This design was run with a modified .lib file in place of the original IHP SG13G2 PDK's. Gate delays, capacitances and power were changed (see the excerpt below), so these are not the results of the original IHP SG13G2. The PDK's .lef, .gds and wire RC files are unchanged.

<file path="src/rtl/fifo_native2stream_pkg.sv">
// Shared definitions for the native-FIFO to AXI-Stream read adapter.
package fifo_native2stream_pkg;

  localparam int DATA_WIDTH_DEF  = 256;
  localparam int FIFO_RD_LATENCY = 1;

  typedef enum logic [1:0] {
    ST_EMPTY = 2'd0,
    ST_ONE   = 2'd1,
    ST_FULL  = 2'd2
  } buf_state_e;

  // Words held in the output buffer plus the word still in flight from the FIFO.
  function automatic logic [2:0] occupancy(input logic [1:0] level, input logic pend);
    return {1'b0, level} + {2'b00, pend};
  endfunction

endpackage

</file>
<file path="src/rtl/fifo_native2stream_if.sv">
// FIFO read port and AXI-Stream master signals of the read adapter.
interface fifo_native2stream_if
  import fifo_native2stream_pkg::*;
#(
  parameter int DATA_WIDTH = DATA_WIDTH_DEF
);
  logic                  rd_en;
  logic [DATA_WIDTH-1:0] data_out;
  logic                  empty;
  logic                  m_axis_tvalid;
  logic                  m_axis_tready;
  logic [DATA_WIDTH-1:0] m_axis_tdata;
  logic [1:0]            buf_level;

  modport master (
    output rd_en, m_axis_tvalid, m_axis_tdata, buf_level,
    input  data_out, empty, m_axis_tready
  );

  modport slave (
    input  rd_en, m_axis_tvalid, m_axis_tdata, buf_level,
    output data_out, empty, m_axis_tready
  );
endinterface

</file>
<file path="src/rtl/fifo_native2stream_skid.sv">
// Two-entry head/skid output buffer; head drives the stream data directly.
//   state    | meaning
//   ST_EMPTY | no word held, tvalid low
//   ST_ONE   | head holds the next word, skid free
//   ST_FULL  | head and skid both hold words, skid is the younger one
module axis_out_skid2
  import fifo_native2stream_pkg::*;
#(
  parameter int DATA_WIDTH = DATA_WIDTH_DEF
) (
  input  logic                  clk,
  input  logic                  rst,
  input  logic                  push,
  input  logic                  pop,
  input  logic [DATA_WIDTH-1:0] din,
  output logic [DATA_WIDTH-1:0] dout,
  output logic                  valid,
  output logic [1:0]            level
);

  buf_state_e            state, state_nxt;
  logic [DATA_WIDTH-1:0] head, skid;
  logic                  ld_head_din, ld_head_skid, ld_skid;

  always_ff @(posedge clk or posedge rst) begin
    if (rst) begin
      state <= ST_EMPTY;
      head  <= '0;
      skid  <= '0;
    end else begin
      state <= state_nxt;
      if (ld_head_din)
        head <= din;
      else if (ld_head_skid)
        head <= skid;
      if (ld_skid)
        skid <= din;
    end
  end

  always_comb begin
    state_nxt    = state;
    ld_head_din  = 1'b0;
    ld_head_skid = 1'b0;
    ld_skid      = 1'b0;
    unique case (state)
      ST_EMPTY: begin
        if (push) begin
          ld_head_din = 1'b1;
          state_nxt   = ST_ONE;
        end
      end
      ST_ONE: begin
        if (push && !pop) begin
          ld_skid   = 1'b1;
          state_nxt = ST_FULL;
        end else if (push && pop) begin
          ld_head_din = 1'b1;
        end else if (pop) begin
          state_nxt = ST_EMPTY;
        end
      end
      ST_FULL: begin
        if (pop) begin
          ld_head_skid = 1'b1;
          if (push)
            ld_skid = 1'b1;
          else
            state_nxt = ST_ONE;
        end
      end
      default: state_nxt = ST_EMPTY;
    endcase
  end

  assign dout  = head;
  assign valid = (state != ST_EMPTY);
  assign level = state;

  // The read credit rule upstream must never deliver a third word.
  a_no_overflow: assert property (@(posedge clk) disable iff (rst)
    !(state == ST_FULL && push && !pop));

endmodule

</file>
<file path="src/rtl/fifo_native2stream.sv">
// Drains a native FIFO (1-cycle read latency) onto an AXI-Stream master port.
module fifo_native2stream
  import fifo_native2stream_pkg::*;
#(
  parameter int DATA_WIDTH = DATA_WIDTH_DEF
) (
  input  logic                 clk,
  input  logic                 rst,
  fifo_native2stream_if.master bus
);

  logic       rd_pend;
  logic       pop;
  logic       push;
  logic [1:0] level;
  logic [2:0] occ;

  assign pop  = bus.m_axis_tvalid & bus.m_axis_tready;
  assign push = rd_pend;
  assign occ  = occupancy(level, rd_pend);

  // Only issue a read when the buffer is guaranteed a free slot for it.
  assign bus.rd_en = !bus.empty && !rst &&
                     ((occ <= 3'd1) || ((occ == 3'd2) && pop));

  always_ff @(posedge clk or posedge rst) begin
    if (rst)
      rd_pend <= 1'b0;
    else
      rd_pend <= bus.rd_en;
  end

  axis_out_skid2 #(.DATA_WIDTH(DATA_WIDTH)) u_skid (
    .clk   (clk),
    .rst   (rst),
    .push  (push),
    .pop   (pop),
    .din   (bus.data_out),
    .dout  (bus.m_axis_tdata),
    .valid (bus.m_axis_tvalid),
    .level (level)
  );

  assign bus.buf_level = level;

  a_rd_latency: assert property (@(posedge clk) disable iff (rst)
    bus.rd_en |-> ##FIFO_RD_LATENCY rd_pend);

endmodule

</file>
<file path="src/flat_wrapper.sv">
// flat-port wrapper written by rule: the top's interface ports become plain ports
module fifo_native2stream_flat import fifo_native2stream_pkg::*;
#(
  parameter int DATA_WIDTH = DATA_WIDTH_DEF
)
  (clk, rst, bus_rd_en, bus_m_axis_tvalid, bus_m_axis_tdata, bus_buf_level, bus_data_out, bus_empty, bus_m_axis_tready);
  fifo_native2stream_if #(.DATA_WIDTH(DATA_WIDTH)) bus_i ();
  input  logic clk;
  input  logic rst;
  output wire logic [$bits(bus_i.rd_en)-1:0] bus_rd_en;
  output wire logic [$bits(bus_i.m_axis_tvalid)-1:0] bus_m_axis_tvalid;
  output wire logic [$bits(bus_i.m_axis_tdata)-1:0] bus_m_axis_tdata;
  output wire logic [$bits(bus_i.buf_level)-1:0] bus_buf_level;
  input wire logic [$bits(bus_i.data_out)-1:0] bus_data_out;
  input wire logic [$bits(bus_i.empty)-1:0] bus_empty;
  input wire logic [$bits(bus_i.m_axis_tready)-1:0] bus_m_axis_tready;
  assign bus_rd_en = bus_i.rd_en;
  assign bus_m_axis_tvalid = bus_i.m_axis_tvalid;
  assign bus_m_axis_tdata = bus_i.m_axis_tdata;
  assign bus_buf_level = bus_i.buf_level;
  assign bus_i.data_out = bus_data_out;
  assign bus_i.empty = bus_empty;
  assign bus_i.m_axis_tready = bus_m_axis_tready;
  fifo_native2stream #(.DATA_WIDTH(DATA_WIDTH)) u_core (.clk(clk), .rst(rst), .bus(bus_i));
endmodule
</file>
<file path="config.mk">
export PLATFORM = ihp-sg13g2
export DESIGN_NAME = fifo_native2stream_flat
export DESIGN_NICKNAME = d
export VERILOG_FILES = /design/src/rtl/fifo_native2stream_pkg.sv /design/src/rtl/fifo_native2stream_if.sv /design/src/rtl/fifo_native2stream_skid.sv /design/src/rtl/fifo_native2stream.sv /design/src/flat_wrapper.sv
export SDC_FILE = /design/constraint.sdc
export NUM_CORES = 1
export LEC_CHECK = 0
export BUFFER_PORTS_ARGS = -buffer_cell sg13g2_buf_1
export CAP_MARGIN = 25
export CELL_PAD_IN_SITES_DETAIL_PLACEMENT = 1
export CELL_PAD_IN_SITES_GLOBAL_PLACEMENT = 2
export CORE_AREA = 30 30 392 395
export DETAILED_ROUTE_END_ITERATION = 6
export DIE_AREA = 0 0 422 425
export LIB_FILES = /design/modified/sg13g2_stdcell_typ_1p20V_25C.lib
export PLACE_DENSITY = 0.76
export SYNTH_ARGS = -nofsm -noshare
export SYNTH_HDL_FRONTEND = slang
export SYNTH_SLANG_ARGS = --single-unit
</file>
<file path="constraint.sdc">
create_clock -name clk -period 26.3 [get_ports clk]
set_clock_uncertainty 0.15 [all_clocks]
set_input_delay 7.89 -clock clk [delete_from_list [all_inputs] [get_ports clk]]
set_output_delay 7.89 -clock clk [all_outputs]
set_load 0.1 [all_outputs]
</file>
<file path="ihp-sg13g2_excerpts/config.mk">
# From ihp-sg13g2/config.mk (excerpt)
# The design's config.mk overrides what is set with ?=.
export DONT_USE_CELLS += \
sg13g2_lgcp_1 \
sg13g2_sighold \
sg13g2_slgcp_1 \
sg13g2_dfrbp_2
export IO_PLACER_V ?= Metal2
export IO_PLACER_H ?= Metal3
export CORE_MARGIN ?= 17.5
export PLACE_DENSITY ?= 0.65
export MIN_ROUTING_LAYER    ?= Metal2
export MAX_ROUTING_LAYER    ?= Metal5
</file>
<file path="ihp-sg13g2_excerpts/tech.lef">
# From ihp-sg13g2/lef/sg13g2_tech.lef (excerpt)
LAYER Metal2
  TYPE ROUTING ;
  DIRECTION VERTICAL ;
  PITCH 0.48 ;
  WIDTH 0.20 ;
END Metal2
LAYER Metal3
  TYPE ROUTING ;
  DIRECTION HORIZONTAL ;
  PITCH 0.42 ;
  WIDTH 0.20 ;
END Metal3
LAYER Metal4
  TYPE ROUTING ;
  DIRECTION VERTICAL ;
  PITCH 0.48 ;
  WIDTH 0.20 ;
END Metal4
LAYER Metal5
  TYPE ROUTING ;
  DIRECTION HORIZONTAL ;
  PITCH 0.42 ;
  WIDTH 0.20 ;
END Metal5
# From ihp-sg13g2/lef/sg13g2_stdcell.lef (excerpt)
SITE CoreSite
  CLASS CORE ;
  SIZE 0.48 BY 3.78 ;
END CoreSite
</file>
<file path="ihp-sg13g2_excerpts/setRC.tcl">
# From ihp-sg13g2/setRC.tcl (excerpt)
# kohm/um and pF/um, for estimates until the routed wires are extracted.
set_layer_rc -layer Metal2 -resistance 2.53519E-03 -capacitance 1.69121E-04
set_layer_rc -layer Metal3 -resistance 1.54329E-03 -capacitance 1.82832E-04
set_layer_rc -layer Metal4 -resistance 6.31424E-04 -capacitance 1.66454E-04
set_layer_rc -layer Metal5 -resistance 6.84051E-04 -capacitance 8.57431E-05
set_wire_rc -signal -resistance 2.07259E-03 -capacitance 1.73072E-04
set_wire_rc -clock -resistance 2.48603E-03 -capacitance 1.44812E-04
</file>
<file path="ihp-sg13g2_excerpts/modified/cells.lib">
/* modified .lib (not the original values) */
/* Excerpt of the modified library that the flow read. It holds, for a selection of cell families,
   the type with the most instances after synthesis. Some cells of the worst setup path after layout
   are included. Some of that path's arcs have their delay table, with only the index points near
   the path's slews and loads. The other tables are samples, cut to their first index points. Other
   cells, attributes and tables are omitted. */
/* /design/modified/sg13g2_stdcell_typ_1p20V_25C.lib (modified) */
library (sg13g2_stdcell_typ_1p20V_25C) {
  delay_model : table_lookup;
  capacitive_load_unit (1,pf);
  leakage_power_unit : "1pW";
  time_unit : "1ns";
  voltage_unit : "1V";
  input_threshold_pct_fall : 50;
  input_threshold_pct_rise : 50;
  nom_voltage : 1.2;
  output_threshold_pct_fall : 50;
  output_threshold_pct_rise : 50;
  slew_lower_threshold_pct_fall : 20;
  slew_lower_threshold_pct_rise : 20;
  slew_upper_threshold_pct_fall : 80;
  slew_upper_threshold_pct_rise : 80;
  power_lut_template (POWER_7x7ds1) {
    variable_1 : input_transition_time;
    variable_2 : total_output_net_capacitance;
  }
  lu_table_template (TIMING_DELAY_7x7ds1) {
    variable_1 : input_net_transition;
    variable_2 : total_output_net_capacitance;
  }
  power_lut_template (passive_POWER_7x1ds1) {
    variable_1 : input_transition_time;
  }
  cell (sg13g2_a21oi_1) {
    area : 9.072;
    pin (Y) {
      direction : "output";
      function : "!((A1*A2)+B1)";
      max_capacitance : 0.3;
      timing () {
        related_pin : "A1";
        timing_sense : negative_unate;
        timing_type : combinational;
        cell_fall (TIMING_DELAY_7x7ds1) {
          index_1 ("0.0186, 0.0966, 0.174");
          index_2 ("0.001, 0.0234");
          values ( \
            "0.0588359, 0.200073", \
            "0.102263, 0.262668", \
            "0.129431, 0.317722" \
          );
        }
      }
    }
    pin (A1) {
      direction : "input";
      capacitance : 0.00385782;
    }
    pin (A2) {
      direction : "input";
      capacitance : 0.00390335;
    }
    pin (B1) {
      direction : "input";
      capacitance : 0.00368421;
    }
  }
  cell (sg13g2_a22oi_1) {
    area : 10.8486;
    cell_leakage_power : 198.577;
    pin (Y) {
      direction : "output";
      function : "!((A1*A2)+(B1*B2))";
      max_capacitance : 0.3;
      internal_power () {
        related_pin : "B2";
        rise_power (POWER_7x7ds1) {
          index_1 ("0.0186, 0.0966");
          index_2 ("0.001, 0.0234, 0.039");
          values ( \
            "0.00442264, 0.00484026, 0.0048201", \
            "0.00397006, 0.00445381, 0.00455707" \
          );
        }
      }
    }
    pin (A1) {
      direction : "input";
      capacitance : 0.00397262;
    }
    pin (A2) {
      direction : "input";
      capacitance : 0.00396248;
    }
    pin (B1) {
      direction : "input";
      capacitance : 0.00388847;
    }
    pin (B2) {
      direction : "input";
      capacitance : 0.0038597;
    }
  }
  cell (sg13g2_and2_1) {
    area : 9.072;
    cell_leakage_power : 167.884;
    pin (X) {
      direction : "output";
      function : "(A*B)";
      max_capacitance : 0.3;
      timing () {
        related_pin : "A";
        timing_sense : positive_unate;
        timing_type : combinational;
        cell_rise (TIMING_DELAY_7x7ds1) {
          index_1 ("0.0186, 0.0966");
          index_2 ("0.001, 0.0234");
          values ( \
            "0.0934795, 0.190466", \
            "0.138867, 0.237225" \
          );
        }
      }
    }
    pin (A) {
      direction : "input";
      capacitance : 0.00305107;
    }
    pin (B) {
      direction : "input";
      capacitance : 0.00304334;
    }
  }
  cell (sg13g2_buf_1) {
    area : 7.2576;
    pin (X) {
      direction : "output";
      function : "A";
      max_capacitance : 0.3;
      timing () {
        related_pin : "A";
        timing_sense : positive_unate;
        timing_type : combinational;
        cell_rise (TIMING_DELAY_7x7ds1) {
          index_1 ("0.0186, 0.0966, 0.174, 0.3294, 0.6408");
          index_2 ("0.001, 0.0234, 0.039, 0.0648, 0.108, 0.18");
          values ( \
            "0.054671, 0.126847, 0.17478, 0.253901, 0.386066, 0.60634", \
            "0.0912717, 0.164151, 0.212163, 0.291159, 0.423526, 0.643694", \
            "0.114167, 0.187857, 0.235777, 0.314907, 0.447097, 0.667598", \
            "0.146199, 0.222974, 0.270805, 0.349577, 0.481612, 0.701899", \
            "0.189262, 0.273909, 0.321329, 0.400001, 0.531545, 0.751692" \
          );
        }
      }
    }
    pin (A) {
      direction : "input";
      capacitance : 0.00237656;
    }
  }
  cell (sg13g2_buf_2) {
    area : 9.072;
    cell_leakage_power : 277.764;
    pin (X) {
      direction : "output";
      function : "A";
      max_capacitance : 0.6;
    }
    pin (A) {
      direction : "input";
      capacitance : 0.00275022;
    }
  }
  cell (sg13g2_dfrbpq_1) {
    area : 48.9888;
    cell_leakage_power : 929.139;
    pin (Q) {
      direction : "output";
      function : "IQ";
      max_capacitance : 0.3;
      timing () {
        related_pin : "CLK";
        timing_sense : non_unate;
        timing_type : rising_edge;
        cell_rise (TIMING_DELAY_7x7ds1) {
          index_1 ("0.0186, 0.0966");
          index_2 ("0.001, 0.0234, 0.039");
          values ( \
            "0.267294, 0.378861, 0.452931", \
            "0.33154, 0.44409, 0.518359" \
          );
        }
      }
    }
    pin (CLK) {
      direction : "input";
      capacitance : 0.00332362;
      internal_power () {
        rise_power (passive_POWER_7x1ds1) {
          index_1 ("0.0186, 0.0966");
          values ( \
            "0.0125934, 0.012153" \
          );
        }
      }
    }
    pin (D) {
      direction : "input";
      capacitance : 0.00170354;
    }
    pin (RESET_B) {
      direction : "input";
      capacitance : 0.00610399;
    }
    ff (IQ,IQN) {
      clear : "RESET_B'";
      clocked_on : "CLK";
      next_state : "D";
    }
  }
  cell (sg13g2_inv_1) {
    area : 5.4432;
    cell_leakage_power : 132.307;
    pin (Y) {
      direction : "output";
      function : "!(A)";
      max_capacitance : 0.3;
      timing () {
        related_pin : "A";
        timing_sense : negative_unate;
        timing_type : combinational;
        cell_rise (TIMING_DELAY_7x7ds1) {
          index_1 ("0.0186, 0.0966, 0.174");
          index_2 ("0.001, 0.0234");
          values ( \
            "0.0234438, 0.0967825", \
            "0.0454101, 0.145212", \
            "0.0563836, 0.183574" \
          );
        }
      }
    }
    pin (A) {
      direction : "input";
      capacitance : 0.00335492;
    }
  }
  cell (sg13g2_mux2_1) {
    area : 18.144;
    cell_leakage_power : 586.287;
    pin (X) {
      direction : "output";
      function : "(!S*A0)+(S*A1)";
      max_capacitance : 0.3;
      timing () {
        related_pin : "A0";
        timing_sense : positive_unate;
        timing_type : combinational;
        cell_rise (TIMING_DELAY_7x7ds1) {
          index_1 ("0.0186, 0.0966, 0.174");
          index_2 ("0.001, 0.0234");
          values ( \
            "0.106535, 0.201764", \
            "0.154424, 0.250102", \
            "0.187012, 0.283894" \
          );
        }
      }
      internal_power () {
        related_pin : "S";
        rise_power (POWER_7x7ds1) {
          index_1 ("0.0186, 0.0966, 0.174");
          index_2 ("0.001, 0.0234, 0.039");
          values ( \
            "0.0102568, 0.0106868, 0.0107179", \
            "0.0101535, 0.0105618, 0.0106278", \
            "0.0101183, 0.0104465, 0.0105162" \
          );
        }
      }
    }
    pin (A0) {
      direction : "input";
      capacitance : 0.00378155;
    }
    pin (A1) {
      direction : "input";
      capacitance : 0.00392307;
    }
    pin (S) {
      direction : "input";
      capacitance : 0.00686842;
    }
  }
  cell (sg13g2_nand2b_2) {
    area : 14.5152;
    cell_leakage_power : 505.27;
    pin (Y) {
      direction : "output";
      function : "!(!A_N*B)";
      max_capacitance : 0.6;
      timing () {
        related_pin : "A_N";
        timing_sense : positive_unate;
        timing_type : combinational;
        cell_rise (TIMING_DELAY_7x7ds1) {
          index_1 ("0.0186, 0.0966");
          index_2 ("0.001, 0.0468");
          values ( \
            "0.101851, 0.204345", \
            "0.160971, 0.264408" \
          );
        }
      }
    }
    pin (A_N) {
      direction : "input";
      capacitance : 0.0027276;
    }
    pin (B) {
      direction : "input";
      capacitance : 0.00696342;
    }
  }
  cell (sg13g2_nor2_1) {
    area : 7.2576;
    cell_leakage_power : 199.016;
    pin (Y) {
      direction : "output";
      function : "!(A+B)";
      max_capacitance : 0.3;
    }
    pin (A) {
      direction : "input";
      capacitance : 0.00383126;
    }
    pin (B) {
      direction : "input";
      capacitance : 0.00367802;
    }
  }
  cell (sg13g2_nor3_1) {
    area : 9.072;
    pin (Y) {
      direction : "output";
      function : "!(A+B+C)";
      max_capacitance : 0.3;
      timing () {
        related_pin : "C";
        timing_sense : negative_unate;
        timing_type : combinational;
        cell_rise (TIMING_DELAY_7x7ds1) {
          index_1 ("0.0186, 0.0966, 0.174");
          index_2 ("0.001, 0.0234, 0.039");
          values ( \
            "0.0764083, 0.355705, 0.545599", \
            "0.1111, 0.396595, 0.587233", \
            "0.133993, 0.438749, 0.628953" \
          );
        }
      }
    }
    pin (A) {
      direction : "input";
      capacitance : 0.00379383;
    }
    pin (B) {
      direction : "input";
      capacitance : 0.00380805;
    }
    pin (C) {
      direction : "input";
      capacitance : 0.00365244;
    }
  }
  cell (sg13g2_o21ai_1) {
    area : 9.072;
    cell_leakage_power : 229.218;
    pin (Y) {
      direction : "output";
      function : "!((A1+A2)*B1)";
      max_capacitance : 0.3;
      timing () {
        related_pin : "A1";
        timing_sense : negative_unate;
        timing_type : combinational;
        cell_rise (TIMING_DELAY_7x7ds1) {
          index_1 ("0.0186, 0.0966");
          index_2 ("0.001, 0.0234");
          values ( \
            "0.0741941, 0.248226", \
            "0.105837, 0.284196" \
          );
        }
      }
    }
    pin (A1) {
      direction : "input";
      capacitance : 0.00384357;
    }
    pin (A2) {
      direction : "input";
      capacitance : 0.00380828;
    }
    pin (B1) {
      direction : "input";
      capacitance : 0.00365898;
    }
  }
  cell (sg13g2_or2_1) {
    area : 9.072;
    cell_leakage_power : 247.024;
    pin (X) {
      direction : "output";
      function : "(A+B)";
      max_capacitance : 0.3;
      timing () {
        related_pin : "A";
        timing_sense : positive_unate;
        timing_type : combinational;
        cell_rise (TIMING_DELAY_7x7ds1) {
          index_1 ("0.0186, 0.0966");
          index_2 ("0.001, 0.0234");
          values ( \
            "0.0789134, 0.171277", \
            "0.130943, 0.224039" \
          );
        }
      }
    }
    pin (A) {
      direction : "input";
      capacitance : 0.00264156;
    }
    pin (B) {
      direction : "input";
      capacitance : 0.00245792;
    }
  }
}
</file>
# results with the modified .lib
[Yosys cells after proc, flatten, opt, wreduce, memory -nomap -nowiden]
Index checks and enable logic that the tools add are counted.
Storage, ports and cells
  input bits: 260
  memories: 0
  output and inout port bits: 260
  flip-flop bits (word level): 515
  memory bits (read-only): 0
  RAM bits: 0
  bits in latches: 0
  logic and storage cells: 46
Cells by class
  shift-type cells: 0
  muxes and demuxes: 18
  bitwise operators: 1
  equal/unequal tests: 8
  add/sub/neg operators: 1
  magnitude comparators: 1
  div/mod/pow operators: 0
  reductions and logical operators: 13
  $mul: 0
Operator list (count)
  two-way mux 256 bit: 2
  two-way mux 2 bit: 6
  two-way mux 1 bit: 7
  one-hot mux 2 bit (3 select lines): 1
  logical AND 1 bit: 5
  AND reduction 5 bit: 1
  != test 2 x 1 -> 1 bit, second input constant: 2
  one-hot mux 1 bit (2 select lines): 2
  nonzero test 2 bit: 2
  adder 2 x 1 -> 3 bit: 1
  == test 3 x 2 -> 1 bit, second input constant: 1
  less-or-equal comparator 3 x 1 -> 1 bit, second input constant: 1
  zero test 1 bit: 3
  != test 3 x 2 -> 1 bit, second input constant: 1
  != test 3 bit, second input constant: 1
  == test 2 x 1 -> 1 bit, second input constant: 1
  == test 2 bit, second input constant: 1
  zero test 2 bit: 1
  != test 2 bit, second input constant: 1
  bitwise AND 1 bit: 1
  logical OR 1 bit: 1

[Longest topological paths before layout]
  depth after elaboration: 7
  depth in mapped cells: 9
  gate-level depth less buffers: 4

[Hierarchy]
A second synthesis with hierarchy kept.
Second synthesis, totals
  cells, all modules: 1404
  area, all modules: 42660.1 um^2
By module, submodules not included
  axis_out_skid2: times used 1, cells each 1393, area each 42533.2 um^2, seq. area each 25180.2 um^2
  fifo_native2stream: times used 1, cells each 11, area each 127.0 um^2, seq. area each 49.0 um^2

[Worst setup path after synthesis]
Ideal clock, no wire load.
  path type: input to output
  start: input port bus_m_axis_tready
  end: output port bus_rd_en
  buffers on the path: 0
  setup slack: 8.969 ns
  arrival time: 9.291 ns
  data required time: 18.260 ns
  stages on the path: 2
  path through: a21oi_1 -> nor3_1
Between the ends
  word-level cells in the longest chain between the ends: 4
RTL lines
  start: declaration: RTL line flat_wrapper.sv:16  | input wire logic [$bits(bus_i.m_axis_tready)-1:0] bus_m_axis_tready;
  bitwise AND 1 bit: RTL line fifo_native2stream.sv:18  | assign pop = bus.m_axis_tvalid & bus.m_axis_tready;
  logical AND 1 bit: RTL line fifo_native2stream.sv:24  | ((occ <= 3'd1) || ((occ == 3'd2) && pop));
  logical OR 1 bit: RTL line fifo_native2stream.sv:24
  logical AND 1 bit: RTL line fifo_native2stream.sv:23  | assign bus.rd_en = !bus.empty && !rst &&
  end: declaration: RTL line flat_wrapper.sv:10  | output wire logic [$bits(bus_i.rd_en)-1:0] bus_rd_en;
Every way passes these cells.

[Final worst setup path]
Ends and elaborated chain as after synthesis.

[The excerpt's cells in the synthesized netlist]
Cells by type
  dfrbpq_1: count 515, area of all instances 25229.2 um^2
  o21ai_1: count 261, area of all instances 2367.8 um^2
  inv_1: count 258, area of all instances 1404.3 um^2
  mux2_1: count 257, area of all instances 4663.0 um^2
  a22oi_1: count 256, area of all instances 2777.2 um^2
  buf_2: count 58, area of all instances 526.2 um^2
  nor2_1: count 3, area of all instances 21.8 um^2
  nand2b_2: count 2, area of all instances 29.0 um^2
  a21oi_1: count 2, area of all instances 18.1 um^2
  or2_1: count 2, area of all instances 18.1 um^2
  buf_1: count 2, area of all instances 14.5 um^2
  and2_1: count 1, area of all instances 9.1 um^2
  nor3_1: count 1, area of all instances 9.1 um^2
  other types (6): count 62, area of all instances 1870.6 um^2
  total: count 1680, area of all instances 38958.2 um^2

[Cell delays on the worst setup path of the routed design]
With extracted wires. A load is pins plus wire; the timer also models wire resistance, so a delay can differ from the table's value at that load.
Start of the path
  path type: input to output
  input arrival: 7.8900 ns
Arc by arc
  buf_1: timing arc A->X, transitions rise->rise, wire delay to the input 0.0001 ns, slew at the input 0.0002 ns, load 0.0290 pF, arc delay 0.1349 ns, output arrival 8.0249 ns
  a21oi_1: timing arc A1->Y, transitions rise->fall, wire delay to the input 0.0004 ns, slew at the input 0.1364 ns, load 0.0091 pF, arc delay 0.1796 ns, output arrival 8.2050 ns
  nor3_1: timing arc C->Y, transitions fall->rise, wire delay to the input 0.0002 ns, slew at the input 0.1560 ns, load 0.0084 pF, arc delay 0.2276 ns, output arrival 8.4327 ns
  buf_1: timing arc A->X, transitions rise->rise, wire delay to the input 0.0001 ns, slew at the input 0.2213 ns, load 0.1052 pF, arc delay 0.4475 ns, output arrival 8.8802 ns
End of the path
  arrival time: 8.8823 ns
  data required time: 18.2600 ns
  setup slack: 9.3777 ns

# results with the modified .lib
==> reports/metrics.yaml <==
status: "finished with violations"
violations: "max-fanout violations"
grt_pass1_wl_um: 145900
post_cts.repair.setup_buffers: 0
yosysWarningCount: 1
worstSetupEndpointType: "primary output"
path_common_cell: "buf_1"
synthCells: 1680
hpwlAfterDp_um: 81500
drtIter0Drc: 674
numCtsBuffers: 82
fin_util_pct: 35.52
port_buffers: 519
syn_area_per_cell_um2: 23.20
min_path_type: "flop to flop"
stdcell_count: 2424
clkSinkCount: 515
core-area_um2: 131200
worstSetupPathType: "input port to primary output"
start_kind: "input port"
tightest_slew_ns: 0.7409
drv_fanout: 1
cp_max_fo: 4
cp_slowest_cell: "buf_1"
rsz0062_at_grt: "false"
hold_viol: 0
gp_congestion: 0.6095
min_period_ns: 16.92
dp_cells: 2326
die_x_um: 422
ioPinCount: 520
synthesis.area_um2: 38970
grt_max_degree: 17
vias: 15580
critPathArrivalTime_ns: 8.88
routed_via_density: 6.426
ir_worst_vdd_mv: 1.292
fin_crit_sh_pct: 64.34
setup_slack_ns: 9.378
power.density_nw_per_um2: 74.14
dieHeight_um: 425
ys_types: 19
setup_violations: 0
post-place-ws_ns: 9.382
taps: 0
clk_latency_ns: 0.38
wl_per_cell_um: 41.72
ys.flop_type: "dfrbpq_1"
critPathMaxStageDelay_ns: 0.45
drive_gt1_share_pct: 4.208
first_pass_iters: 4
clk_pin_slew_ns: 0.03
ys_ff_latch: 515
report.final.slew_viol_count: 0
setup_tns_ns: 0
area_delta_synth_final_pct: 19.55
track_usage_pct: 7.166
slew-limit-headroom_pct: 70.45
ant_nets: 0
fin_nets: 2670
p_leak_nw: 10490
max_cap_viol_count: 0
antenna_found_initial: 0
overflow: 0
die_area_um2: 179400
cts_resized: 0
worstPathCellList: "buf_1 -> a21oi_1 -> nor3_1 -> buf_1"
start_util_pct: 29.71
clk_path_buf_depth: 3
wl_um: 101100
cts_tree: "done"
cp.required_ns: 18.26
std_cell_rows: 96
root_buffer: "buf_16"
ctsHtreeMaxLevel: 4
antenna_cells: 0
drcViolationCount: 0
cts_hold_buf: 0
grt_pass1_vias: 17450
syn-num-nets: 1940
seq_area_frac_synth_pct: 64.76
max_freq_mhz: 59.09
## kinds of logic after synthesis
group                  count (synthesis)  synth area share [%]
flip-flops                           515                 64.76
AO/OA/AOI/OAI                        519                 13.25
multiplexers                         257                 11.97
AND/OR/NAND/NOR                       12                0.3074
buffers and inverters                377                 9.710
## where the power goes
group	internal, mW	total (mW)	switching, mW
clock network	0.513	0.796	0.273
registers	1.70	1.83	0.133
logic	0.202	0.824	0.621
total	2.42	3.45	1.03
## critical path: cells and delay by family
kind / cells / cell delay [ns]
and+or+nand+nor: 1 / 0.23
buffers and inverters: 2 / 0.58
AOI/OAI and AO/OA: 1 / 0.18
## stage by stage
stage | hold slack (ns) | cell area [um2] | power, mW
final | 0.3280 | 46590 | 3.454
after global routing | 0.3512 | 46590 | 3.550
after detailed placement | 0.3163 | 42140 | 2.670
after global placement | 0.3129 | 42140 | 2.648
after floorplan | 0.3598 | 38970 | 2.567
after CTS | 0.3336 | 46590 | 3.464
## flip-flops by register name, summed over array words and instances, names as in the netlist
name / count
u_core.u_skid.level: 2
u_core.push: 1
u_core.u_skid.dout: 256
u_core.u_skid.skid: 256
## cell usage after synthesis (2+ instances only)
cell	instances	area, um2
a21oi_1	2	18.14
a22oi_1	256	2777
buf_1	2	14.52
buf_16	23	1043
buf_2	58	526.2
buf_4	6	87.09
buf_8	30	707.6
dfrbpq_1	515	25230
inv_1	258	1404
mux2_1	257	4663
nand2b_2	2	29.03
nor2_1	3	21.77
o21ai_1	261	2368
or2_1	2	18.14
## final timing paths
check                      slack, ns                                   to  depth (start not counted)                          startpoint
setup / recovery                9.38                            bus_rd_en                          4                   bus_m_axis_tready
hold / removal                  0.33   u_core.u_skid.dout[26]$_DFFE_PP0P_                          2  u_core.u_skid.dout[26]$_DFFE_PP0P_
setup reg to reg               21.58  u_core.u_skid.skid[101]$_DFFE_PP0P_                         11  u_core.u_skid.level[0]$_DFFE_PP0P_
hold reg to reg                 0.33   u_core.u_skid.dout[26]$_DFFE_PP0P_                          2  u_core.u_skid.dout[26]$_DFFE_PP0P_
max in group asynchronous      15.80  u_core.u_skid.dout[226]$_DFFE_PP0P_                          9                                 rst
min in group asynchronous       7.99   u_core.u_skid.dout[59]$_DFFE_PP0P_                          2                                 rst
## layout by cell type (no fill, tap or decap), drive strengths merged
cell type / synthesis / layout
or2: 2 / 2
and2: 1 / 1
nor3: 1 / 1
mux2: 257 / 257
a21oi: 2 / 2
a22oi: 256 / 256
o21ai: 261 / 261
nor2b: 1 / 1
buf: 119 / 863
dfrbpq: 515 / 515
nor2: 4 / 4
nand2b: 3 / 3
inv: 258 / 258
## metal layers
metal / GRT usage [%] / vias up / wire length, um
Metal1: - / 7766 / -
Metal2: 16.54 / 7662 / 51120
Metal3: 12.37 / 143 / 48690
Metal4: 0.07377 / 6 / 1199
Metal5: 0.02836 / - / 126
## layout make-up
type	instances	area, um2
sequential	515	25230
multi-input combinational	788	9956
timing repair buffer	765	5552
inverter	258	1404
clock buffer	98	4445
fill	8747	84570
Note: power is estimated with default switching activity, not from simulation.
